**src/rtl/eth_frame_receiver_if.sv**
```systemverilog
// Byte-stream input and decoded-frame outputs of the Ethernet frame receiver.
// The receiver takes the slave side; the source and sink take the master side.
interface eth_frame_receiver_if;
    logic [7:0]  frame_in;
    logic        frame_valid;
    logic [47:0] dst_mac;
    logic [47:0] src_mac;
    logic [15:0] ethertype;
    logic        hdr_valid;
    logic [7:0]  pay_data;
    logic        pay_valid;
    logic        frame_done;
    logic        frame_ok;
    logic        crc_err;
    logic        len_err;
    logic        addr_miss;

    modport slave (
        input  frame_in, frame_valid,
        output dst_mac, src_mac, ethertype, hdr_valid, pay_data, pay_valid,
               frame_done, frame_ok, crc_err, len_err, addr_miss
    );

    modport master (
        output frame_in, frame_valid,
        input  dst_mac, src_mac, ethertype, hdr_valid, pay_data, pay_valid,
               frame_done, frame_ok, crc_err, len_err, addr_miss
    );
endinterface

```
**src/rtl/eth_frame_receiver.sv**
```systemverilog
// Byte-wide Ethernet receiver: preamble/SFD delineation, header extraction,
// FCS-stripped payload streaming and CRC/length/address status per frame.
module eth_frame_receiver #(
    parameter logic [47:0] MY_MAC  = 48'h02_00_00_00_00_01,
    parameter bit          PROMISC = 1'b0,
    parameter int unsigned MAX_LEN = 1518
) (
    input logic               clk,
    input logic               rst_n,
    eth_frame_receiver_if.slave bus
);

    typedef enum logic [2:0] {IDLE, PRE, HDR, BODY, DONE, DROP} state_t;

    localparam logic [10:0] MAX_CNT = 11'(MAX_LEN);

    state_t       state;
    logic [2:0]   pre_cnt;
    logic [10:0]  cnt;
    logic [31:0]  crc;
    logic [111:0] hdr;
    logic [31:0]  line;
    logic [2:0]   fill;

    logic         hdr_valid, pay_valid, frame_done, frame_ok;
    logic         crc_err, len_err, addr_miss;
    logic [7:0]   pay_data;

    logic [31:0]  crc_upd;
    logic [10:0]  cnt_inc;
    logic         crc_bad, len_bad, addr_bad;

    function automatic logic [31:0] crc_next(input logic [31:0] c, input logic [7:0] d);
        logic [31:0] r;
        r = c ^ {24'h0, d};
        for (int unsigned i = 0; i < 8; i++)
            r = r[0] ? ((r >> 1) ^ 32'hEDB8_8320) : (r >> 1);
        return r;
    endfunction

    always_comb begin
        crc_upd  = crc_next(crc, bus.frame_in);
        cnt_inc  = (cnt == '1) ? cnt : cnt + 11'd1;
        crc_bad  = (crc != 32'hDEBB_20E3);
        len_bad  = (cnt < 11'd64) || (cnt > MAX_CNT);
        addr_bad = !PROMISC && (hdr[111:64] != MY_MAC) && (hdr[111:64] != '1);
    end

    always_ff @(posedge clk or negedge rst_n) begin
        if (!rst_n) begin
            state      <= IDLE;
            pre_cnt    <= '0;
            cnt        <= '0;
            crc        <= '1;
            hdr        <= '0;
            line       <= '0;
            fill       <= '0;
            hdr_valid  <= 1'b0;
            pay_valid  <= 1'b0;
            pay_data   <= '0;
            frame_done <= 1'b0;
            frame_ok   <= 1'b0;
            crc_err    <= 1'b0;
            len_err    <= 1'b0;
            addr_miss  <= 1'b0;
        end else begin
            hdr_valid  <= 1'b0;
            pay_valid  <= 1'b0;
            frame_done <= 1'b0;
            frame_ok   <= 1'b0;
            crc_err    <= 1'b0;
            len_err    <= 1'b0;
            addr_miss  <= 1'b0;
            unique case (state)
                IDLE: begin
                    if (bus.frame_valid) begin
                        if (bus.frame_in == 8'h55) begin
                            state   <= PRE;
                            pre_cnt <= 3'd1;
                        end else begin
                            state <= DROP;
                        end
                    end
                end
                PRE: begin
                    if (!bus.frame_valid) begin
                        state <= DROP;
                    end else if (bus.frame_in == 8'hD5) begin
                        state <= HDR;
                        cnt   <= '0;
                        crc   <= '1;
                        fill  <= '0;
                    end else if (bus.frame_in == 8'h55 && pre_cnt != 3'd7) begin
                        pre_cnt <= pre_cnt + 3'd1;
                    end else begin
                        state <= DROP;
                    end
                end
                HDR, BODY: begin
                    if (bus.frame_valid) begin
                        cnt <= cnt_inc;
                        crc <= crc_upd;
                        if (state == HDR) begin
                            hdr <= {hdr[103:0], bus.frame_in};
                            if (cnt == 11'd13) begin
                                state     <= BODY;
                                hdr_valid <= 1'b1;
                            end
                        end else begin
                            // Four-byte line holds back the FCS; only a full line releases its oldest byte.
                            line <= {line[23:0], bus.frame_in};
                            if (fill == 3'd4) begin
                                pay_valid <= 1'b1;
                                pay_data  <= line[31:24];
                            end else begin
                                fill <= fill + 3'd1;
                            end
                        end
                    end else begin
                        state      <= DONE;
                        frame_done <= 1'b1;
                        crc_err    <= crc_bad;
                        len_err    <= len_bad;
                        addr_miss  <= addr_bad;
                        frame_ok   <= !(crc_bad || len_bad || addr_bad);
                    end
                end
                DONE: state <= IDLE;
                DROP: if (!bus.frame_valid) state <= IDLE;
                default: state <= IDLE;
            endcase
        end
    end

    assign bus.dst_mac    = hdr[111:64];
    assign bus.src_mac    = hdr[63:16];
    assign bus.ethertype  = hdr[15:0];
    assign bus.hdr_valid  = hdr_valid;
    assign bus.pay_data   = pay_data;
    assign bus.pay_valid  = pay_valid;
    assign bus.frame_done = frame_done;
    assign bus.frame_ok   = frame_ok;
    assign bus.crc_err    = crc_err;
    assign bus.len_err    = len_err;
    assign bus.addr_miss  = addr_miss;

endmodule
```
**src/flat_wrapper.sv**
```systemverilog
// flat-port wrapper written by rule: the top's interface ports become plain ports
module eth_frame_receiver_flat 
#(
    parameter logic [47:0] MY_MAC  = 48'h02_00_00_00_00_01,
    parameter bit          PROMISC = 1'b0,
    parameter int unsigned MAX_LEN = 1518
)
  (clk, rst_n, bus_frame_in, bus_frame_valid, bus_dst_mac, bus_src_mac, bus_ethertype, bus_hdr_valid, bus_pay_data, bus_pay_valid, bus_frame_done, bus_frame_ok, bus_crc_err, bus_len_err, bus_addr_miss);
  eth_frame_receiver_if bus_i ();
  input logic clk;
  input logic rst_n;
  input wire logic [$bits(bus_i.frame_in)-1:0] bus_frame_in;
  input wire logic [$bits(bus_i.frame_valid)-1:0] bus_frame_valid;
  output wire logic [$bits(bus_i.dst_mac)-1:0] bus_dst_mac;
  output wire logic [$bits(bus_i.src_mac)-1:0] bus_src_mac;
  output wire logic [$bits(bus_i.ethertype)-1:0] bus_ethertype;
  output wire logic [$bits(bus_i.hdr_valid)-1:0] bus_hdr_valid;
  output wire logic [$bits(bus_i.pay_data)-1:0] bus_pay_data;
  output wire logic [$bits(bus_i.pay_valid)-1:0] bus_pay_valid;
  output wire logic [$bits(bus_i.frame_done)-1:0] bus_frame_done;
  output wire logic [$bits(bus_i.frame_ok)-1:0] bus_frame_ok;
  output wire logic [$bits(bus_i.crc_err)-1:0] bus_crc_err;
  output wire logic [$bits(bus_i.len_err)-1:0] bus_len_err;
  output wire logic [$bits(bus_i.addr_miss)-1:0] bus_addr_miss;
  assign bus_i.frame_in = bus_frame_in;
  assign bus_i.frame_valid = bus_frame_valid;
  assign bus_dst_mac = bus_i.dst_mac;
  assign bus_src_mac = bus_i.src_mac;
  assign bus_ethertype = bus_i.ethertype;
  assign bus_hdr_valid = bus_i.hdr_valid;
  assign bus_pay_data = bus_i.pay_data;
  assign bus_pay_valid = bus_i.pay_valid;
  assign bus_frame_done = bus_i.frame_done;
  assign bus_frame_ok = bus_i.frame_ok;
  assign bus_crc_err = bus_i.crc_err;
  assign bus_len_err = bus_i.len_err;
  assign bus_addr_miss = bus_i.addr_miss;
  eth_frame_receiver #(.MY_MAC(MY_MAC), .PROMISC(PROMISC), .MAX_LEN(MAX_LEN)) u_core (.clk(clk), .rst_n(rst_n), .bus(bus_i));
endmodule
```
**config.mk**
```make
export PLATFORM = ihp-sg13g2
export DESIGN_NAME = eth_frame_receiver_flat
export DESIGN_NICKNAME = d
export VERILOG_FILES = /design/src/rtl/eth_frame_receiver_if.sv /design/src/rtl/eth_frame_receiver.sv /design/src/flat_wrapper.sv
export SDC_FILE = /design/constraint.sdc
export NUM_CORES = 1
export LEC_CHECK = 0
export BUFFER_PORTS_ARGS = -buffer_cell sg13g2_buf_1
export CORE_MARGIN = 20
export CORE_UTILIZATION = 45
export CTS_BUF_LIST = sg13g2_buf_16
export DETAILED_ROUTE_END_ITERATION = 10
export GPL_TIMING_DRIVEN = 0
export PLACE_DENSITY = 0.67
export SKIP_LAST_GASP = 1
export SLEW_MARGIN = 5
export SYNTH_ARGS = -nofsm -noshare
export SYNTH_HDL_FRONTEND = slang
export SYNTH_SLANG_ARGS = --single-unit
export TNS_END_PERCENT = 5
```
**constraint.sdc**
```tcl
create_clock -name clk -period 2 [get_ports clk]
set_input_delay 0.1 -clock clk [delete_from_list [all_inputs] [get_ports clk]]
set_output_delay 0.1 -clock clk [all_outputs]
set_load 0.005 [all_outputs]
```
# Yosys cells after proc, flatten, opt, wreduce, memory -nomap -nowiden
# Cells that the tools add are included.
# classes
n_reduce_logical,18
eq_ne,27
bitwise_logic,10
n_lt_le_gt_ge,2
n_addsub,3
muxes,57
# ops
operator,count
$mux W32,11
$not A13 Y14,8
$pmux W32 S2,1
$mux W3,19
$ne A48 B42 Y1 const B,1
$ne A48 B48 Y1 const B,1
$mux W11,4
$ne A32 B32 Y1 const B,1
$xor A32 B8 Y32,1
$pmux W11 S2,1
$mux W1,18
$ne A2 B2 Y1 const B,8
$pmux W3 S2,2
$pmux W3 S4,1
$reduce_and A6 Y1,2
$add A11 B1 Y11 const B,1
$eq A11 B11 Y1 const B,1
$eq A11 B4 Y1 const B,1
$gt A11 B11 Y1 const B,1
$lt A11 B7 Y1 const B,1
$reduce_and A5 Y1,2
$eq A8 B7 Y1 const B,1
$eq A8 B8 Y1 const B,1
$reduce_and A4 Y1,2
other kinds (16),27
# word_totals
reg_bits,211
word_cells,132
in_bits,11
output_inout_bits,127

# Depth between registers and ports, before layout
# Gate-level depths: netlist of run 1.
# depth
depth_word,19
ltp_mapped,9
ltp_nobuf,7

# Least setup slack after synthesis of run 1
# No wires, ideal clock.
# synth_path
path_kind,register -> register
startpoint,register u_core.crc[0]
endpoint,register u_core.crc[19]
setup_ns,0.117
path_stages_with_launch,7
period_less_slack_ns,1.557
arrival_time_ns,1.440
path_buffers,0
slack_ns,0.443
path_cell_list,dfrbpq_1 xor2_1 xnor2_1 xor2_1 xor2_1 xnor2_1 a21o_1
# synth_via
elab_chain_cells,16
# synth_rtl
item,line_no,source
from (decl),eth_frame_receiver.sv:20,logic [31:0] crc;
from (signal assigned),eth_frame_receiver.sv:102,crc <= crc_upd;
$xor A32 B8 Y32 (*),eth_frame_receiver.sv:35,"r = c ^ {24'h0, d};"
$mux W32 (*) (2 in series),eth_frame_receiver.sv:37,r = r[0] ? ((r >> 1) ^ 32'hEDB8_8320) : (r >> 1);
$not A13 Y14 (no source line),-,
$mux W32 (*),eth_frame_receiver.sv:37,
$not A13 Y14 (no source line),-,
$mux W32 (*) (2 in series),eth_frame_receiver.sv:37,
$not A13 Y14 (no source line),-,
$mux W32 (*),eth_frame_receiver.sv:37,
$not A13 Y14 (no source line),-,
$mux W32 (*),eth_frame_receiver.sv:37,
$not A13 Y14 (no source line),-,
$mux W32 (*),eth_frame_receiver.sv:37,
$mux W32 (*),eth_frame_receiver.sv:100,if (bus.frame_valid) begin
$pmux W32 S2 (*),eth_frame_receiver.sv:74,unique case (state)
# Every way passes the cells marked *; elsewhere a longest branch is shown, timed or not. The select of a mux whose other input is x is not followed.
# A chain may end at the register's enable or synchronous reset.

# Final worst setup path of run 1
# Ends and elaborated chain as after synthesis.

==> results of run 1 <==
==> synth_stat cells, drive strengths merged <==
master	number	share of area
nand3b	4	0.0030
nor3	5	0.0027
mux2	157	0.17
or4	2	0.0017
or2	2	0.0011
xor2	14	0.012
nand2b	4	0.0022
o21ai	49	0.027
a22oi	3	0.0019
or3	1	0.00076
a21o	4	0.0030
xnor2	59	0.051
nand2	47	0.020
nand3	11	0.0060
dfrbpq	211	0.62
nor4	23	0.015
buf	37	0.018
a221oi	2	0.0017
and3	1	0.00076
nor2b	5	0.0027
nor2	20	0.0087
nand4	25	0.016
and2	9	0.0049
inv	14	0.0046
a21oi	5	0.0027
and4	2	0.0017
==> state kept, by name, indices dropped and copies added (netlist names) <==
signal                 count
u_core.hdr               112
u_core.crc                32
u_core.line               32
u_core.cnt                11
u_core.bus.pay_data        8
u_core.fill                3
u_core.pre_cnt             3
u_core.state               3
u_core.bus.addr_miss       1
u_core.bus.crc_err         1
u_core.bus.frame_done      1
u_core.bus.frame_ok        1
u_core.bus.hdr_valid       1
u_core.bus.len_err         1
u_core.bus.pay_valid       1
==> worst min path at each step <==
stage	slack (ns)	endpoint	start
final	0.14	u_core.line[6]	bus_frame_in[6]
after detailed placement	0.28	u_core.crc[24]	u_core.crc[24]
after CTS	0.12	u_core.hdr[7]	bus_frame_in[7]
after global routing	0.13	u_core.hdr[7]	bus_frame_in[7]
after floorplan	0.20	u_core.bus.addr_miss	rst_n
after global placement	0.28	u_core.crc[24]	u_core.crc[24]
==> power by group through the flow <==
stage | registers [mW] | logic, mW | clock network (mW)
2_1_floorplan | 6.78 | 1.80 | 0
3_3_place_gp | 6.92 | 2.31 | 0
3_5_place_dp | 6.85 | 2.39 | 0
4_1_cts | 6.80 | 2.43 | 3.73
5_1_grt | 6.85 | 2.66 | 3.88
6_report | 6.79 | 2.42 | 3.70
==> kinds of logic (layout without fill, tap and decap cells) <==
| kind of cell | count (synthesis) | in the layout |
|---|---|---|
| buffers and inverters | 51 | 283 |
| DFF | 211 | 211 |
| xor gates and xnor gates | 73 | 73 |
| AOI/OAI and AO/OA | 63 | 63 |
| muxes | 157 | 157 |
| and+or+nand+nor | 161 | 161 |
==> per-stage QoR <==
step / hold slack, ns / power (mW) / util / setup WS [ns]
3_5_place_dp: 0.282 / 9.24 / 0.500 / -0.177
5_1_grt: 0.132 / 13.4 / 0.543 / -0.0347
6_report: 0.140 / 12.9 / 0.543 / 0.0935
2_1_floorplan: 0.197 / 8.57 / - / 0.443
4_1_cts: 0.118 / 13.0 / 0.542 / 0.00696
3_3_place_gp: 0.277 / 9.23 / 0.487 / -3.31
==> critical path, stage by stage, from the launching register on <==
cell and delay [ns]:
dfrbpq_1 0.20, xor2_1 0.34, xnor2_1 0.35, xor2_1 0.39
xor2_1 0.25, xnor2_1 0.14, a21o_1 0.12
==> final cells by class <==
class                           instances  area, um^2  area share
Inverter                               14        76.2     0.00387
Timing Repair Buffer                  198        1440      0.0733
Multi-Input combinational cell        454        5990       0.304
Buffer                                 37         301      0.0153
Sequential cell                       211       10300       0.525
Clock buffer                           34        1540      0.0783
==> repair_timing <==
action,in CTS,in global routing
pin swaps,0,0
gates resized for setup,2,3
endpoints found under the setup margin,48,51
gates cloned,0,0
==> routing by layer <==
layer	wire length (um)	track usage
Metal2	17200	0.194
Metal3	14200	0.120
Metal4	666	0.000885
Metal5	0	0
==> impl_results.md, run 1 <==
- Status: complete, no violations
- H-Tree Level Count: 2
- Final Hold Fails: 0
- LEAKAGE: 1170 nW
- CP max FO: 6
- Worst setup SP type: flip-flop
- CTS root buffer: buf_16
- Max-slew violation count: 0
- Synthesized Nets: 727
- Crit. End Element: flip-flop
- Normalized max-slew margin: 0.820
- Worst reg2reg setup slack: 0.09 ns
- Drt first pass iters: 4
- Simple-gate share of the synthesized area: 0.0880
- Initial Util: 0.460
- Logic gate share of total power: 0.187
- Worst reg-to-reg path cell count: 6
- Clock Power Share: 0.287
- Vias/cell: 6.47
- TritonCTS clock tree: built
- WHS Path Cells: 2
- Total negative setup slack: 0 ns
- GR Overflow Total: 0
- Largest net degree at the start of global routing: 9
- Most frequent cells in the layout: 220 x buf_1, 211 x dfrbpq_1, 155 x mux2_1
- Critical path type: flip-flop to flip-flop
- WL per Instance: 33.9 um
- Cts hold-fix bufs: 0
- HPWL Detailed: 24,700 um
- CTS Sinks: 211
- Seq pwr share: 0.526
- Compound-cell area share of the yosys netlist: 0.0361
- CTS Buf Count: 32
- RSZ-0062 raised after global routing: true
- Mapped Area: 16,700 um^2
- Synthesized flop and latch total: 211
- Achievable Freq: 0.525 GHz
- Post-CTS Setup Inserts: 0
- XOR/XNOR share of the synthesized area: 0.0635
- Int Pwr: 10.1 mW
- Dpl cell area: 18,100 um^2
- Clock tree buffer depth: 3
- Vias in the first global route: 6,450
- Min Tclk post-route: 1.91 ns
- Sw Ratio: 0.216
- I/O pins: 138
- Critical Path RT: 2.13 ns
- Core area: 36,300 um^2
- Die area: 54,100 um^2
- Number of remaining DRC errors: 0
- PwrDens: 656 nW/um^2
- Netlist cell types: 29
- Area Overhead vs Synth: 17.9%
- Most common cell after layout, fill and taps aside: buf_1
- Max-Cap Viols: 0
- Clock skew: 0.00408 ns
- Share of cells above drive strength 1: 0.0559
- Worst hold path class: primary input to flip-flop
- Syn Inst Count: 716
- Clock Latency Late Sink: 0.25 ns
- # diodes: 0
- Register area share after synthesis: 0.619
- Largest family of logic cells by synthesized area: multiplexers
- Final nets: 959
- Gpl congestion: 0.540
- Worst slew pin tran: 0.450 ns
- Total track usage: 0.0768
- Reg-to-Reg Start: u_core.crc[0]
- Arrival time at the worst endpoint: 2.04 ns
- Max IR drop VDD: 20.2 mV
- Count of final setup violators: 0
- Placed cells: 914
- Initial antenna violation count: 0
- Ys Warns: 1
- First DRT Iteration DRCs: 313
- Via count: 6,134
- Remaining antenna violation count: 0
- Design area: 19,700 um^2
- Multiplexer share of the synthesized area: 0.171
- DIE HEIGHT: 233 um
- Worst reg2reg endpoint: u_core.crc[19]
- Well Taps: 0
- First-pass GRT wire length: 48,300 um
- Max-fanout violation count: 0
- Total routed wirelength: 32,100 um
- Fill count: 1,870
- Row cnt: 50
- Port bufs: 135
- Clk slew on worst S/H paths: 0.03 ns
- Period utilization: 0.953
- Mean post-synth cell area: 23.3 um^2
- Post-route non-filler standard cell count: 948
- Chip Width: 233 um
- Critical path endpoint: u_core.crc[19]
- Switch Pwr: 2.78 mW
- Critical Path Start: u_core.crc[0]
(Power assumes the default switching activity.)
==> run 2, diff against run 1 <==
- CORE_ASPECT_RATIO: not set -> 0.8
==> impl_results.md, run 2 (synthesized netlist as in run 1, its figures left out) <==
- Setup ws final: 0.0831 ns (was 0.0935 ns)
- Cell mode on critical path: xnor2_1 (was xor2_1)
- HPWL Detailed: 24,900 um (was 24,700 um)
- Worst hold start: bus_frame_valid (was bus_frame_in[6])
- H-Tree Level Count: 2 (unchanged)
- Total track usage: 0.0767 (was 0.0768)
- CTS Buf Count: 32 (unchanged)
- Arrival time at the worst endpoint: 2.03 ns (was 2.04 ns)
- Critical Path RT: 2.11 ns (was 2.13 ns)
- Vias/cell: 6.38 (was 6.47)
- Worst reg-to-reg path cell count: 6 (unchanged)
- Worst reg2reg setup slack: 0.08 ns (was 0.09 ns)
- Hold Path End: u_core.bus.frame_done (was u_core.line[6])
- Largest net degree at the start of global routing: 9 (unchanged)
- Initial Util: 0.467 (was 0.460)
- Max-slew violation count: 0 (unchanged)
- Total negative setup slack: 0 ns (unchanged)
- Core area: 35,800 um^2 (was 36,300 um^2)
- Port bufs: 135 (unchanged)
- Clock Latency Late Sink: 0.24 ns (was 0.25 ns)
- Clk slew on worst S/H paths: 0.02 ns (was 0.03 ns)
- Area of the multi-input gates: 5990 um^2 (unchanged)
- Largest register FFs: 112 (unchanged)
- Total routed wirelength: 32,200 um (was 32,100 um)
- Row cnt: 44 (was 50)
- Normalized max-slew margin: 0.804 (was 0.820)
- Critical path type: flip-flop to flip-flop (unchanged)
- CTS root buffer: buf_16 (unchanged)
- Vias in the first global route: 6,455 (was 6,450)
- I/O pins: 138 (unchanged)
- Total power: 13.0 mW (was 12.9 mW)
- Initial antenna violation count: 0 (unchanged)
- Final nets: 960 (was 959)
- First-pass GRT wire length: 48,000 um (was 48,300 um)
- Most common cell after layout, fill and taps aside: buf_1 (unchanged)
- Cell Chain, Critical Path: xor2_1 > xnor2_1 > xnor2_1 > xnor2_1 > xnor2_1 > o21ai_1 (was xor2_1 > xnor2_1 > xor2_1 > xor2_1 > xnor2_1 > a21o_1)
- Clock tree buffer depth: 3 (unchanged)
- Min Tclk post-route: 1.92 ns (was 1.91 ns)
- Largest Register: u_core.hdr (unchanged)
- Max IR drop VDD: 15.3 mV (was 20.2 mV)
- Remaining antenna violation count: 0 (unchanged)
- GR Overflow Total: 0 (unchanged)
- DIE HEIGHT: 212 um (was 233 um)
- Most frequent cells in the layout: 220 x buf_1, 211 x dfrbpq_1, 155 x mux2_1 (unchanged)
- Achievable Freq: 0.522 GHz (was 0.525 GHz)
- CTS Sinks: 211 (unchanged)
- CP max FO: 6 (unchanged)
- Fill count: 1,846 (was 1,870)
- Design area: 19,700 um^2 (about the same)
- Worst slack, placed: -0.100 ns (was -0.177 ns)
- Count of final setup violators: 0 (unchanged)
- Reg-to-Reg Start: u_core.crc[0] (unchanged)
- RSZ-0062 raised after global routing: true (unchanged)
- Critical Path Start: u_core.crc[0] (unchanged)
- WHS Path Cells: 2 (unchanged)
- Top flop regs: u_core.hdr (112), u_core.crc (32), u_core.line (32) (unchanged)
- Drt first pass iters: 4 (unchanged)
- Dpl cell area: 18,100 um^2 (about the same)
- Well Taps: 0 (unchanged)
- Final Hold Fails: 0 (unchanged)
- WL per Instance: 33.9 um (about the same)
- Post-route non-filler standard cell count: 949 (was 948)
- Worst slew pin tran: 0.491 ns (was 0.450 ns)
- Gpl congestion: 0.528 (was 0.540)
- Via count: 6,059 (was 6,134)
- PwrDens: 658 nW/um^2 (was 656 nW/um^2)
- LEAKAGE: 1130 nW (was 1170 nW)
- Slowest-stage cell, CP: xor2_1 (unchanged)
- Placed cells: 912 (was 914)
- Worst hold path class: primary input to flip-flop (unchanged)
- Share of cells above drive strength 1: 0.0569 (was 0.0559)
- Worst setup SP type: flip-flop (unchanged)
- TritonCTS clock tree: built (unchanged)
- Period utilization: 0.958 (was 0.953)
- Max-fanout violation count: 0 (unchanged)
- Status: complete, no violations (unchanged)
- Worst reg2reg endpoint: u_core.crc[18] (was u_core.crc[19])
- Chip Width: 255 um (was 233 um)
- Max-Cap Viols: 0 (unchanged)
- Clock skew: 0.00427 ns (was 0.00408 ns)
- CP peak stage delay: 0.43 ns (was 0.39 ns)
- Register Area: 10,300 um^2 (unchanged)
- Crit. End Element: flip-flop (unchanged)
- Number of remaining DRC errors: 0 (unchanged)
- First DRT Iteration DRCs: 216 (was 313)
- Area Overhead vs Synth: 18.0% (was 17.9%)
- # diodes: 0 (unchanged)
- Die area: 54,200 um^2 (was 54,100 um^2)
## run 2: cell type report
cell class                 count  share of cell area
timing repair buffer         199              0.0737
clock buffer                  34              0.0783
sequential                   211               0.525
inverter                      14             0.00387
multi-input combinational    454               0.304
buffer                        37              0.0153
## run 2: how the worst max path moves through the flow
stage	to	slack, ns	cells after the start
2_1_floorplan	u_core.crc[19]	0.44	6
3_3_place_gp	u_core.bus.pay_data[3]	-3.32	1
3_5_place_dp	u_core.hdr[0]	-0.10	11
4_1_cts	u_core.hdr[1]	-0.03	11
5_1_grt	u_core.hdr[55]	-0.05	11
6_report	u_core.crc[18]	0.08	6
## run 2: worst max-delay path, delay by kind of cell, from the launching register on
kind                      cells  cell delay, ns
AOI/OAI and AO/OA             1            0.09
xor gates and xnor gates      5            1.49
DFF                           1            0.21
## run 2: power breakdown
part | switching [mW] | internal [mW]
logic | 1.32 | 1.16
registers | 0.279 | 6.54
clock network | 1.21 | 2.47
total | 2.80 | 10.2
## run 2: per-stage QoR
stage / util / hold slack, ns
finish: 0.551 / 0.153
global route: 0.551 / 0.138
CTS: 0.550 / 0.123
detailed placement: 0.507 / 0.283
global placement: 0.494 / 0.280
floorplan: - / 0.197
## run 2: per-layer routing
metal | part of all wire | vias to the layer above | global-route usage | wire, um
Metal5 | 0 | - | 0 | 0
Metal1 | - | 3157 | - | -
Metal2 | 0.53 | 2850 | 0.185 | 16900
Metal3 | 0.47 | 52 | 0.128 | 15000
Metal4 | 0.0079 | 0 | 0 | 253
## run 2: what timing repair did
item | 4_1_cts | 5_1_grt
resized for setup | 3 | 2
pin swaps | 0 | 1
setup endpoints to repair | 58 | 61
setup buffers | 0 | 3
hold buffers | 0 | 0
